`src/rtl/game_pkg.sv`:
```
// rtl/game_pkg.sv - shared game-state encoding and paddle constants for the ball controller and renderer
package game_pkg;

  typedef enum logic [1:0] {
    IDLE  = 2'd0,
    PLAY  = 2'd1,
    POINT = 2'd2,
    OVER  = 2'd3
  } game_state_t;

  localparam logic [2:0] NO_PADDLE   = 3'd7;
  localparam int         PADDLE_SPAN = 2;

  // A paddle at p covers columns p .. p+PADDLE_SPAN-1; compared in int so p+1 never wraps.
  function automatic logic paddle_hit(logic [2:0] paddle, int col);
    return (paddle != NO_PADDLE) && (col >= int'(paddle)) && (col < int'(paddle) + PADDLE_SPAN);
  endfunction

  function automatic logic [3:0] sat_inc(logic [3:0] s);
    return (s == 4'hF) ? s : s + 4'd1;
  endfunction

endpackage

```
`src/rtl/step_timer.sv`:
```
// rtl/step_timer.sv - game-step divider: counts 0..CYCLES-1 and flags the wrap cycle
module step_timer #(
  parameter int CYCLES = 2500000
) (
  input  logic clk,
  input  logic reset,
  input  logic clear,
  output logic step
);

  localparam int CW = (CYCLES > 2) ? $clog2(CYCLES) : 1;

  logic [CW-1:0] count;

  assign step = (count == CW'(CYCLES - 1));

  always_ff @(posedge clk) begin
    if (reset || clear || step) count <= '0;
    else                        count <= count + 1'b1;
  end

endmodule

```
`src/rtl/ball_controller.sv`:
```
// rtl/ball_controller.sv - pong game-state engine: ball motion, paddle collision, scoring, serve/point/over sequencing
module ball_controller
  import game_pkg::*;
#(
  parameter int WIDTH        = 8,
  parameter int BIT_OF_WIDTH = 3,
  parameter int STEP_CYCLES  = 2500000,
  parameter int POINT_HOLD   = 3,
  parameter int WIN_SCORE    = 5,
  parameter int SERVE_X      = 3,
  parameter int SERVE_Y      = 3
) (
  input  logic                    clk,
  input  logic                    reset,
  input  logic                    start,
  input  logic [2:0]              player_top,
  input  logic [2:0]              player_down,
  output logic [BIT_OF_WIDTH-1:0] x_pos,
  output logic [BIT_OF_WIDTH-1:0] y_pos,
  output logic [3:0]              score_top,
  output logic [3:0]              score_down,
  output logic                    point,
  output logic                    game_over
);

  localparam int HW = (POINT_HOLD > 1) ? $clog2(POINT_HOLD) : 1;
  localparam logic [BIT_OF_WIDTH-1:0] EDGE_MAX = BIT_OF_WIDTH'(WIDTH - 1);
  localparam logic [BIT_OF_WIDTH-1:0] NEAR_BOT = BIT_OF_WIDTH'(WIDTH - 2);
  localparam logic [BIT_OF_WIDTH-1:0] HIT_BOT  = BIT_OF_WIDTH'(WIDTH - 3);
  localparam logic [BIT_OF_WIDTH-1:0] SX       = BIT_OF_WIDTH'(SERVE_X);
  localparam logic [BIT_OF_WIDTH-1:0] SY       = BIT_OF_WIDTH'(SERVE_Y);
  localparam logic [HW-1:0]           HOLD_END = HW'(POINT_HOLD - 1);

  game_state_t state, state_n;
  logic [BIT_OF_WIDTH-1:0] x_n, y_n, x_mv;
  logic [3:0]  st_n, sd_n;
  logic [HW-1:0] hold, hold_n;
  logic dx, dx_n, dx_mv;   // 1 = moving right
  logic dy, dy_n;          // 1 = moving down
  logic scorer_top, scorer_n, point_n, clear, step;

  step_timer #(.CYCLES(STEP_CYCLES)) u_step_timer (
    .clk   (clk),
    .reset (reset),
    .clear (clear),
    .step  (step)
  );

  assign game_over = (state == OVER);

  always_ff @(posedge clk) begin
    if (reset) begin
      state      <= IDLE;
      x_pos      <= SX;
      y_pos      <= SY;
      dx         <= 1'b1;
      dy         <= 1'b1;
      score_top  <= '0;
      score_down <= '0;
      point      <= 1'b0;
      hold       <= '0;
      scorer_top <= 1'b0;
    end else begin
      state      <= state_n;
      x_pos      <= x_n;
      y_pos      <= y_n;
      dx         <= dx_n;
      dy         <= dy_n;
      score_top  <= st_n;
      score_down <= sd_n;
      point      <= point_n;
      hold       <= hold_n;
      scorer_top <= scorer_n;
    end
  end

  always_comb begin
    state_n  = state;
    x_n      = x_pos;
    y_n      = y_pos;
    dx_n     = dx;
    dy_n     = dy;
    st_n     = score_top;
    sd_n     = score_down;
    point_n  = 1'b0;
    hold_n   = hold;
    scorer_n = scorer_top;
    clear    = 1'b0;

    // Horizontal move first; a wall bounce turns around and still advances one column.
    dx_mv = dx;
    if (dx && x_pos == EDGE_MAX) begin
      dx_mv = 1'b0;
      x_mv  = x_pos - 1'b1;
    end else if (!dx && x_pos == '0) begin
      dx_mv = 1'b1;
      x_mv  = x_pos + 1'b1;
    end else begin
      x_mv  = dx ? x_pos + 1'b1 : x_pos - 1'b1;
    end

    case (state)
      IDLE: begin
        if (start) begin
          state_n = PLAY;
          clear   = 1'b1;
        end
      end
      PLAY: begin
        if (step) begin
          x_n  = x_mv;
          dx_n = dx_mv;
          if (dy && y_pos == NEAR_BOT) begin
            if (paddle_hit(player_down, int'(x_mv))) begin
              dy_n = 1'b0;
              y_n  = HIT_BOT;
            end else begin
              y_n      = EDGE_MAX;
              st_n     = sat_inc(score_top);
              point_n  = 1'b1;
              scorer_n = 1'b1;
              state_n  = POINT;
            end
          end else if (!dy && y_pos == BIT_OF_WIDTH'(1)) begin
            if (paddle_hit(player_top, int'(x_mv))) begin
              dy_n = 1'b1;
              y_n  = BIT_OF_WIDTH'(2);
            end else begin
              y_n      = '0;
              sd_n     = sat_inc(score_down);
              point_n  = 1'b1;
              scorer_n = 1'b0;
              state_n  = POINT;
            end
          end else begin
            y_n = dy ? y_pos + 1'b1 : y_pos - 1'b1;
          end
        end
      end
      POINT: begin
        if (step) begin
          if (hold == HOLD_END) begin
            hold_n = '0;
            if ((scorer_top ? score_top : score_down) == 4'(WIN_SCORE)) begin
              state_n = OVER;
            end else begin
              // Re-serve toward whoever conceded: top scoring means the bottom player receives.
              state_n = IDLE;
              x_n     = SX;
              y_n     = SY;
              dx_n    = 1'b1;
              dy_n    = scorer_top;
            end
          end else begin
            hold_n = hold + 1'b1;
          end
        end
      end
      OVER: begin
        if (start) begin
          state_n = IDLE;
          clear   = 1'b1;
          st_n    = '0;
          sd_n    = '0;
          x_n     = SX;
          y_n     = SY;
          dx_n    = 1'b1;
          dy_n    = 1'b1;
        end
      end
    endcase
  end

endmodule
```
`config.mk`:
```
export PLATFORM = ihp-sg13g2
export DESIGN_NAME = ball_controller
export DESIGN_NICKNAME = d
export VERILOG_FILES = /design/src/rtl/game_pkg.sv /design/src/rtl/step_timer.sv /design/src/rtl/ball_controller.sv
export SDC_FILE = /design/constraint.sdc
export NUM_CORES = 1
export LEC_CHECK = 0
export BUFFER_PORTS_ARGS = -buffer_cell sg13g2_buf_2
export CAP_MARGIN = 40
export CORE_ASPECT_RATIO = 1.25
export CORE_UTILIZATION = 55
export CTS_CLUSTER_DIAMETER = 150
export DETAILED_ROUTE_END_ITERATION = 10
export HOLD_SLACK_MARGIN = 0.03
export PLACE_DENSITY = 0.75
export SKIP_CTS_REPAIR_TIMING = 1
export SYNTH_ARGS = -nofsm -noshare
export SYNTH_HDL_FRONTEND = slang
export SYNTH_HIERARCHICAL = 1
export SYNTH_SLANG_ARGS = --single-unit
```
`constraint.sdc`:
```
create_clock -name clk -period 1.95 [get_ports clk]
set_clock_uncertainty 0.15 [all_clocks]
set_input_delay 0.2925 -clock clk [delete_from_list [all_inputs] [get_ports clk]]
set_output_delay 0.2925 -clock clk [all_outputs]
set_load 0.05 [all_outputs]
```
## After elaboration in Yosys (flattened, before gate mapping)

Cells that the tools add are included.
W data, S select, Z words.

- Input port bits: 9
- Word-level logic and storage cells: 156
- Register bits after elaboration: 44

- Mux-type cells: 68
- Reductions and logical operators: 27
- Bitwise operators: 2
- Equal/unequal tests: 34
- Add/sub/neg operators: 10
- Order comparisons: 4

Operators with widths:

| kind | number |
|---|---|
| $mux W4 | 11 |
| $mux W3 | 12 |
| $mux W2 | 13 |
| $ne A2 B2 Y1 const B | 13 |
| $mux W1 | 25 |
| $ne A3 B3 Y1 const B | 8 |
| $add A22 B1 Y22 const B | 1 |
| $eq A22 B22 Y1 const B | 1 |
| $pmux W3 S3 | 2 |
| $pmux W4 S2 | 2 |
| $reduce_and A7 Y1 | 2 |
| $reduce_and A6 Y1 | 2 |
| $reduce_and A9 Y1 | 1 |
| $add A3 B2 Y4 const B | 2 |
| $add A4 B1 Y4 const B | 2 |
| $eq A4 B4 Y1 const B | 2 |
| $logic_and A1 B1 Y1 | 8 |
| $lt A3 B4 Y1 | 2 |
| $pmux W2 S4 | 1 |
| $reduce_and A8 Y1 | 1 |
| $add A3 B1 Y3 const B | 2 |
| $eq A2 B2 Y1 const B | 3 |
| $eq A3 B3 Y1 const B | 2 |
| $ge A3 B3 Y1 | 2 |
| other kinds (18) | 25 |

## Logic depth before layout (Yosys ltp)

Gate-level depths: netlist of run 1.

- Word-level depth: 12
- Depth in mapped cells: 11

## Hierarchy

Netlist of run 1, hierarchy kept.

Modules (own cells, without submodules):

| module | cells each | seq. area each (µm²) | area an instance (µm²) | times used |
|---|---|---|---|---|
| ball_controller | 267 | 1077.8 | 3468.9 | 1 |
| step_timer | 129 | 1077.8 | 2224.5 | 1 |

## Worst setup path after synthesis of run 1

OpenSTA, ideal clock, no wires.

- Path kind: flip-flop to flip-flop
- Start point: register u_step_timer.count[9]
- End point: register dy
- Stages on the path, launching flop included: 12
- Period minus slack after synthesis: 1.986 ns
- Buffers on the path: 1
- Library setup time: 0.118 ns
- Arrival time: 1.719 ns
- Setup slack: -0.036 ns
- Data required time: 1.682 ns
- Cell sequence: dfrbpq_1 > nor4_2 > nand4_1 > nor4_2 > buf_8 > nand3b_1 > a21o_1 > a21o_1 > nor3_1 > and3_1 > a221oi_1 > mux2_1

- Cells in the longest elaborated chain, start to end: 3

Ends and longest elaborated chain:

| item | RTL line | RTL |
|---|---|---|
| from (decl) | step_timer.sv:13 | `logic [CW-1:0] count;` |
| from (signal assigned) | step_timer.sv:19 | `else count <= count + 1'b1;` |
| $eq A22 B22 Y1 (*) | step_timer.sv:15 | `assign step = (count == CW'(CYCLES - 1));` |
| net step | ball_controller.sv:40 | `logic scorer_top, scorer_n, point_n, clear, step;` |
| $ne A2 B1 Y1 (no line) | - |  |
| $reduce_and A9 Y1 (no line) (*) | - |  |
| to (signal assigned) | ball_controller.sv:68 | `dy <= dy_n;` |
| to (decl) | ball_controller.sv:39 | `logic dy, dy_n;` |

The timed path passes the listed nets; every way through them passes the cells marked *.
A chain may end at the register's enable or synchronous reset.

## Final worst setup path of run 1

- Start point: register u_step_timer.count[19]
- End point: register dy

Same word-level chain as after synthesis.

==> results of run 1 <==
==> metal layers <==
| metal | track usage [%] | routed length [microns] |
|---|---|---|
| Metal2 | 23.1 | 6300 |
| Metal3 | 10.4 | 3910 |
| Metal4 | 0.331 | 468 |
| Metal5 | 0 | 0 |
==> cells in the mapped netlist, types with 3 or more instances <==
master and number:
a21o_1 8, a21oi_1 27, a221oi_1 12, a22oi_1 7
and2_1 15, and3_1 3, buf_1 12, buf_2 5
buf_8 4, dfrbpq_1 44, inv_1 19, inv_2 3
mux2_1 7, nand2_1 37, nand2b_1 5, nand3_1 14
nand3b_1 10, nand4_1 14, nor2_1 20, nor2b_1 14
nor3_1 35, nor4_1 7, nor4_2 3, o21ai_1 32
or2_1 4, or3_1 3, or4_1 5, xnor2_1 11
xor2_1 5
==> sequential cells by signal (all words and copies together), names as in the netlist <==
register,count
y_pos,3
state,2
scorer_top,1
hold,2
score_top,4
x_pos,3
dx,1
score_down,4
point,1
dy,1
u_step_timer/count,22
==> cell families after synthesis <==
group / synth area share (%)
AOI/OAI and AO/OA: 15.6
xor gates and xnor gates: 4.08
buffers and inverters: 7.49
DFF: 37.9
muxes: 2.23
other: 0.255
and+or+nand+nor: 32.5
==> layout make-up <==
class,count,area share (%)
Sequential cell,44,33.3
Inverter,22,1.93
Clock inverter,4,0.336
Multi-Input combinational cell,304,48.4
Timing Repair Buffer,74,9.06
Clock buffer,9,2.01
Tie cell,44,4.92
==> worst paths after layout <==
| kind | startpoint | to | slack, ps | depth (start not counted) |
|---|---|---|---|---|
| max | u_step_timer/count[19] | dy | -10 | 10 |
| min reg2reg | hold[0] | hold[0] | 190 | 2 |
| max reg2reg | u_step_timer/count[19] | dy | -10 | 10 |
| min | reset | x_pos[0] | 160 | 3 |
==> critical path: stages (launching register included) <==
cell	delay, ps
dfrbpq_1	190
nor4_2	150
nand4_1	210
nor4_2	300
nand3b_1	130
a21o_1	150
a21o_1	150
nor3_2	100
and3_1	120
a221oi_1	40
mux2_1	150
==> through the flow <==
| step | hold WS (ps) | utilization [%] | TNS [ps] | std cells | worst slack (ps) |
|---|---|---|---|---|---|
| 2_1_floorplan | 147 | - | 0 | 438 | 9.24 |
| 3_3_place_gp | 169 | 62.3 | 0 | 476 | 77.3 |
| 3_5_place_dp | 175 | 62.3 | -7.43 | 476 | -7.43 |
| 4_1_cts | 148 | 63.8 | -31.2 | 489 | -28.1 |
| 5_1_grt | 153 | 65.2 | -1160 | 501 | -147 |
| 6_report | 159 | 65.2 | -12.2 | 501 | -12.2 |
==> power breakdown <==
group	total [uW]	switching, uW	internal [uW]
Clock	379	204	176
Sequential	1250	22.2	1230
Combinational	289	181	108
==> metrics.txt, run 1 <==
worst slew pin tran 359 ps; Ys Warns 4; clk root buf buf_4; worst min path class in2reg; Final Hold Viols 0; commonest non-fill, non-tap cells in the layout 46 x buf_1, 44 x tiehi, 42 x dfrbpq_1; P_leak 0.234 uW; # port buffers 24; Tcrit/Tclk final 101%; Final Net Count 508; worst-skew pair later-pin latency 230 ps; Via Count 3098; placed cell areas 0.00619 sq mm; first-pass GRT wire length between 15 and 20 mm; status finished with violations; GRT Residual Overflow 0; Register Area 0.00216 sq mm; Worst Setup Path Type reg2reg; Final GP Congestion approximately 0.48; max-fanout violation count 0; Clock transition at path regs 40 ps; area of the mapped netlist 0.00569 sq mm; Die W ~130 microns; final worst path period need 1960 ps; Setup Viol. Count Final 1; most common cell after layout, fill and taps aside buf_1; Max-Slew Margin vs Limit 85.7%; Global Route Usage Sum under 10%; initial antenna violation count 0; crit end category flip-flop; iteration-0 DRC count of the detailed router 246; Initial Util 57.3%; CTS Buf Count 9; Fmax achieved between 500 and 600 MHz; vias per cell 6.18; drt pass-1 iters 4; #FFs+latches synth 44; area leader, netlist dfrbpq_1; largest net degree at the start of global routing 9; depth of the CTS H-tree 3; CTS Buffer Depth 2; setup ws final -12.2 ps; Fill cells 550; DRC 0; row count 29; CTS tree built; die area 0.0187 sq mm; crit start category flip-flop; max_cap viols 0; Final Cell Area 0.00649 sq mm; Post-Route WL 10.7 mm; sequential area share after synthesis 37.9%; Die Y 149 microns; Post-Syn Instances between 300 and 400; CP arrival between 1500 and 2000 ps; Peak supply drop 6280 uV; antenna cell count 0; WL per Instance 21.3 microns; area occupied by multi-input gates 0.00314 sq mm; core area 0.00994 sq mm; Final ANT Viol Nets 0; share of layout cells above drive strength 1 11.4%; Mapped Avg Cell Area 14.4 sq um; top cell type's share of synthesized area 37.9%; CP Data Required Time approximately 1900 ps; Top FF cell, synth dfrbpq_1; TAP cells 0; Layout area overhead 13.9%; Design Power 1920 uW; RSZ-0062 raised after global routing yes; placed wire-length estimate 8.07 mm; failing checks setup timing; number of global-route vias before repair 2901; pwr/cell area 296 mW/mm^2; I/O Pins 25; synth unique cells 37; max-slew violation count 0; Crit Path Max Fanout 5; clk sink count 44; top post-synthesis cells by area dfrbpq_1 38%, nor3_1 5.6%, o21ai_1 5.1%
Note: power is estimated with default switching activity, not from simulation.
==> run 2: changes to the inputs <==
Settings changed: PLACE_DENSITY 0.75 to 0.76, SYNTH_HIERARCHICAL 1 to unset.
==> run 2 against run 1 <==
  * The run now ends clean
  * Setup slack improved by 180 ps
  * Clock power rose by 2%
  * Clock-buffer cell count did not move
  * Sequential power barely moved
  * Via count fell by 13%
  * Critical path depth fell by 3
  * Worst hold slack got worse by 2.1 ps
  * Total power fell by 10%
  * Synthesized cell count fell by 8.3%
  * Die area fell by 5.4%
  * Wire length fell by 12%
  * Largest cell class unchanged
==> metrics.txt, run 2 <==
GRT Residual Overflow 0; final worst path period need 1790 ps; Final GP Congestion 0.467; area leader, netlist dfrbpq_1; Final ANT Viol Nets 0; Clock transition at path regs 50 ps; core area 0.00925 sq mm; count leader, synth dfrbpq_1; placed wire-length estimate 7.44 mm; WL Metal2 approximately 5.7 mm; antenna cell count 0; largest net degree at the start of global routing 9; Layout area overhead 14.2%; status finished clean; Final Cell Area 0.00603 sq mm; CP Data Required Time around 1900 ps; CP max stage delay roughly 280 ps; worst slew pin tran 316 ps; Post-Route WL approximately 9.4 mm; clk root buf buf_4; max_cap viols 0; Fmax achieved 560 MHz; row count 28; WL Metal4 between 300 and 400 microns; Final Hold Viols 0; first-pass GRT wire length 15.9 mm; Post-Syn Instances 363; Via Count 2699; clk sink count 44; share of layout cells above drive strength 1 9.21%; slowest CP cell a221oi_1; max-fanout violation count 0; initial antenna violation count 0; top routing layer in use Metal4; die area about 0.018 sq mm; pwr/cell area approximately 280 mW/mm^2; DRC 0; P_leak 0.219 uW; CTS Buf Count 9; Max-Slew Margin vs Limit between 80% and 90%; CP delay by family, top simple AND/OR/NAND/NOR gates; Mapped Avg Cell Area 14.6 sq um; CTS tree built; #FFs+latches synth 44; iteration-0 DRC count of the detailed router 185; Largest regs u_step_timer.count: 22 flops, score_down: 4 flops, score_top: 4 flops; top post-synthesis cells by area dfrbpq_1 41%, nor2_1 5.9%, a21oi_1 4.8%; vias per cell 5.92; I/O Pins 25; Setup TNS Final 0 ps; Register Area ~0.0022 sq mm; top cell type's share of synthesized area about two fifths; CP Buf/Inv Count 1; placed cell areas 0.00585 sq mm; Ys Warns 1; Die Y 145 microns; # port buffers 24; Util after Layout between 60% and 70%; TAP cells 0; Synth top cells by count 44 x dfrbpq_1, 43 x nor2_1, 31 x nand2_1, 28 x a21oi_1; commonest non-fill, non-tap cells in the layout 44 x dfrbpq_1, 44 x tiehi, 43 x nor2_1; drt pass-1 iters 4; worst-skew pair later-pin latency 240 ps; Worst Setup Path Type reg2reg; crit end category flip-flop; Die W 123 microns; max-slew violation count 0; number of global-route vias before repair 2633; Crit Path Max Fanout 7; Tcrit/Tclk final 91.6%; Peak supply drop 3850 uV; crit start category flip-flop; Top FF cell, synth dfrbpq_1; Final Net Count approximately 460; max FFs per register 22; synth unique cells 35; area occupied by multi-input gates 0.00286 sq mm; Initial Util 57.1%; Fill cells 500; Setup Viol. Count Final 0; RSZ-0062 raised after global routing no; sequential area share after synthesis 40.8%; crit-path cells buf_1 > nor2b_1 > a21oi_1 > a221oi_1 > nand3_1 > and4_1 > or4_1; CP arrival roughly 1800 ps; Metal3 WL post-DR 3.39 mm; Global Route Usage Sum 7.68%; Design Power 1720 uW; Most flops, register u_step_timer.count; WL per Instance 20.7 microns; worst min path class in2reg; depth of the CTS H-tree 3; CTS Buffer Depth 2; area of the mapped netlist 0.00528 sq mm
## run 2: metal layers
layer | GRT usage [%] | up-vias
Metal1 | - | 1440
Metal2 | 22.4 | 1184
Metal3 | 9.85 | 75
Metal4 | 0.131 | 0
Metal5 | 0 | -
## run 2: cell families (layout without fill, tap and decap cells)
kind of cell,count (synthesis),after routing,synth area share (%)
and+or+nand+nor,187,187,32.7
AOI/OAI and AO/OA,64,64,12.4
DFF,44,44,40.8
buffers and inverters,36,86,4.88
other,1,44,0.137
muxes,7,7,2.40
xor gates and xnor gates,24,24,6.60
## run 2: tightest hold or removal path, stage by stage
cell and delay [ps]:
buf_2 90, nand2b_1 80, o21ai_1 50
## run 2: power breakdown
| group | switching, uW | internal, uW |
|---|---|---|
| clock | 212 | 176 |
| combinational | 68.9 | 35.5 |
| sequential | 10.1 | 1220 |
| total | 291 | 1430 |
## run 2: final timing paths
kind,slack [ps],cells after the start,endpoint,startpoint
setup / recovery,160,7,score_top[2],dx
hold / removal,160,3,score_top[1],reset
setup reg to reg,160,7,score_top[2],dx
hold reg to reg,180,1,u_step_timer.count[0],u_step_timer.count[0]
## run 2: area by class of cell
cell class,count,share of cell area [%]
multi-input cells,282,47.4
flip-flops and latches,44,35.7
repair buffers,53,7.19
tie cells,44,5.29
clock buffers,9,2.17
inverters,20,1.83
clock inverters,4,0.361
## run 2: metrics by stage
stage	setup slack [ps]	hold WS, ps	instances
6_report	163	156	456
2_1_floorplan	206	131	406
3_5_place_dp	129	167	440
3_3_place_gp	179	149	440
4_1_cts	101	142	453
5_1_grt	29.3	146	456
==> run 3: changes to the inputs <==
Settings changed: PLACE_DENSITY 0.76 to 0.79, SKIP_LAST_GASP set to 1.
==> run 3 against run 2 <==
  * Non-clock buffer count decreased by 7
  * Largest cell class unchanged
  * Total power decreased by 0.45%
  * Critical endpoint is now score_top[0]
  * Clock power decreased by 2%
  * Cell area decreased by 0.87%
  * Via count increased by 0.52%
  * Wire length decreased by 2.7%
==> metrics.txt, run 3 (synthesized netlist as in run 2, its figures left out) <==
status finished clean; Max-Slew Margin vs Limit 86.6%; Worst Min Path Start reset; core area 0.00925 sq mm; commonest non-fill, non-tap cells in the layout 44 x dfrbpq_1, 44 x tiehi, 43 x nor2_1; Via Count 2713; drt pass-1 iters 4; placed cell areas 0.00583 sq mm; max-fanout violation count 0; Final Net Count 456; pwr/cell area 286 mW/mm^2; Global Route Usage Sum 7.41%; Die Y 145 microns; CP delay by family, top simple AND/OR/NAND/NOR gates; placed wire-length estimate about 7.1 mm; CP Data Required Time 1920 ps; DRC 0; number of global-route vias before repair 2638; WL Metal2 5.21 mm; CTS tree built; share of layout cells above drive strength 1 a little under a tenth; I/O Pins 25; max_cap viols 0; Largest regs u_step_timer.count: 22 flops, score_down: 4 flops, score_top: 4 flops; Crit Path Max Fanout 6; Fill cells roughly 500; first-pass GRT wire length about 15 mm; final std cells w/o fill between 400 and 500; Die W 123 microns; start point of the critical path u_step_timer.count[10]; largest net degree at the start of global routing 9; max FFs per register 22; max-slew violation count 0; row count 28; CP Buf/Inv Count 1; R2R depth 7; Fmax achieved 558 MHz; Metal3 WL post-DR between 3 and 4 mm; CP max stage delay between 200 and 300 ps; Cells after DPL approximately 440; CTS Buf Count 9; Final Cell Area 0.00598 sq mm; antenna cell count 0; final worst path period need 1790 ps; Design Power 1710 uW; depth of the CTS H-tree 3; clk root buf buf_4; Hold Path Sink state[1]; Tcrit/Tclk final just over 90%; iteration-0 DRC count of the detailed router 200; crit end category flip-flop; Initial Util 57.1%; Setup TNS Final 0 ps; most used cell along the critical path nand2_1; worst slew pin tran between 300 and 400 ps; Final ANT Viol Nets 0; worst-skew pair later-pin latency 240 ps; Final Hold Viols 0; WL Metal4 between 400 and 500 microns; vias per cell 6.04; initial antenna violation count 0; TAP cells 0; P_leak about 0.22 uW; slowest CP cell nor4_1; CTS Buffer Depth 2; RSZ-0062 raised after global routing no; R2R Path End score_top[0]; # port buffers 24; GRT Residual Overflow 0; Layout area overhead 13.2%; Worst R2R Setup Slack 160 ps; crit start category flip-flop; Clock transition at path regs 50 ps; WHS between 70 and 80 ps; Worst Setup Path Type reg2reg; die area 0.0177 sq mm; Post-Route WL 9.18 mm; Peak supply drop 3860 uV; worst min path class in2reg; Setup Viol. Count Final 0; worst reg2reg startpoint u_step_timer.count[10]; Most flops, register u_step_timer.count; Worst Hold Depth 2; crit-path cells nand2_1 > nor4_1 > nand4_1 > buf_1 > a21oi_1 > nand2_1 > mux2_1; CP arrival 1760 ps; Final GP Congestion around 0.47; WL per Instance a little over 20 microns; clk sink count 44
[run 3: changes by cell type in the layout (fill, tap and decap cells not counted), sizes merged]
cell,delta
buf,-7
[run 3: final cells by class]
cell class	count	area, sq um	area share [%]
tie	44	319	5.34
sequential	44	2160	36.0
timing repair buffer	46	381	6.37
multi-input combinational	282	2860	47.8
inverter	20	111	1.85
clock inverter	4	21.8	0.364
clock buffer	9	131	2.18
[run 3: worst max path at each step]
stage                     slack (ps)  cells after the start                      to
after floorplan                  210                      7            score_top[2]
after global placement           200                      8            score_top[2]
after detailed placement         170                      8            score_top[2]
after CTS                        160                      7  u_step_timer.count[21]
after global routing               5                      7           score_down[2]
final                            160                      7            score_top[0]
[run 3: metal layers]
| layer | track usage, % | share of wire, % | vias to the layer above |
|---|---|---|---|
| Metal2 | 21.4 | 57 | 1191 |
| Metal3 | 9.81 | 38 | 91 |
| Metal5 | 0 | 0.19 | - |
| Metal1 | - | - | 1429 |
| Metal4 | 0 | 5.0 | 2 |
[run 3: power breakdown]
part,internal [uW],switching [uW]
combinational,34.9,68.1
clock,176,205
sequential,1220,10.8
total,1430,284
[run 3: stage by stage]
| stage | setup WS (ps) | utilization (%) |
|---|---|---|
| finish | 157 | 64.7 |
| global route | 5.06 | 64.7 |
| CTS | 160 | 64.7 |
| detailed placement | 173 | 63.0 |
| global placement | 197 | 63.0 |
| floorplan | 206 | - |
[run 3: worst register-to-register path, stage by stage (launching register included)]
cell      delay (ps)
dfrbpq_1         220
nand2_1           70
nor4_1           280
nand4_1          280
buf_1            180
a21oi_1          210
nand2_1          140
mux2_1           160
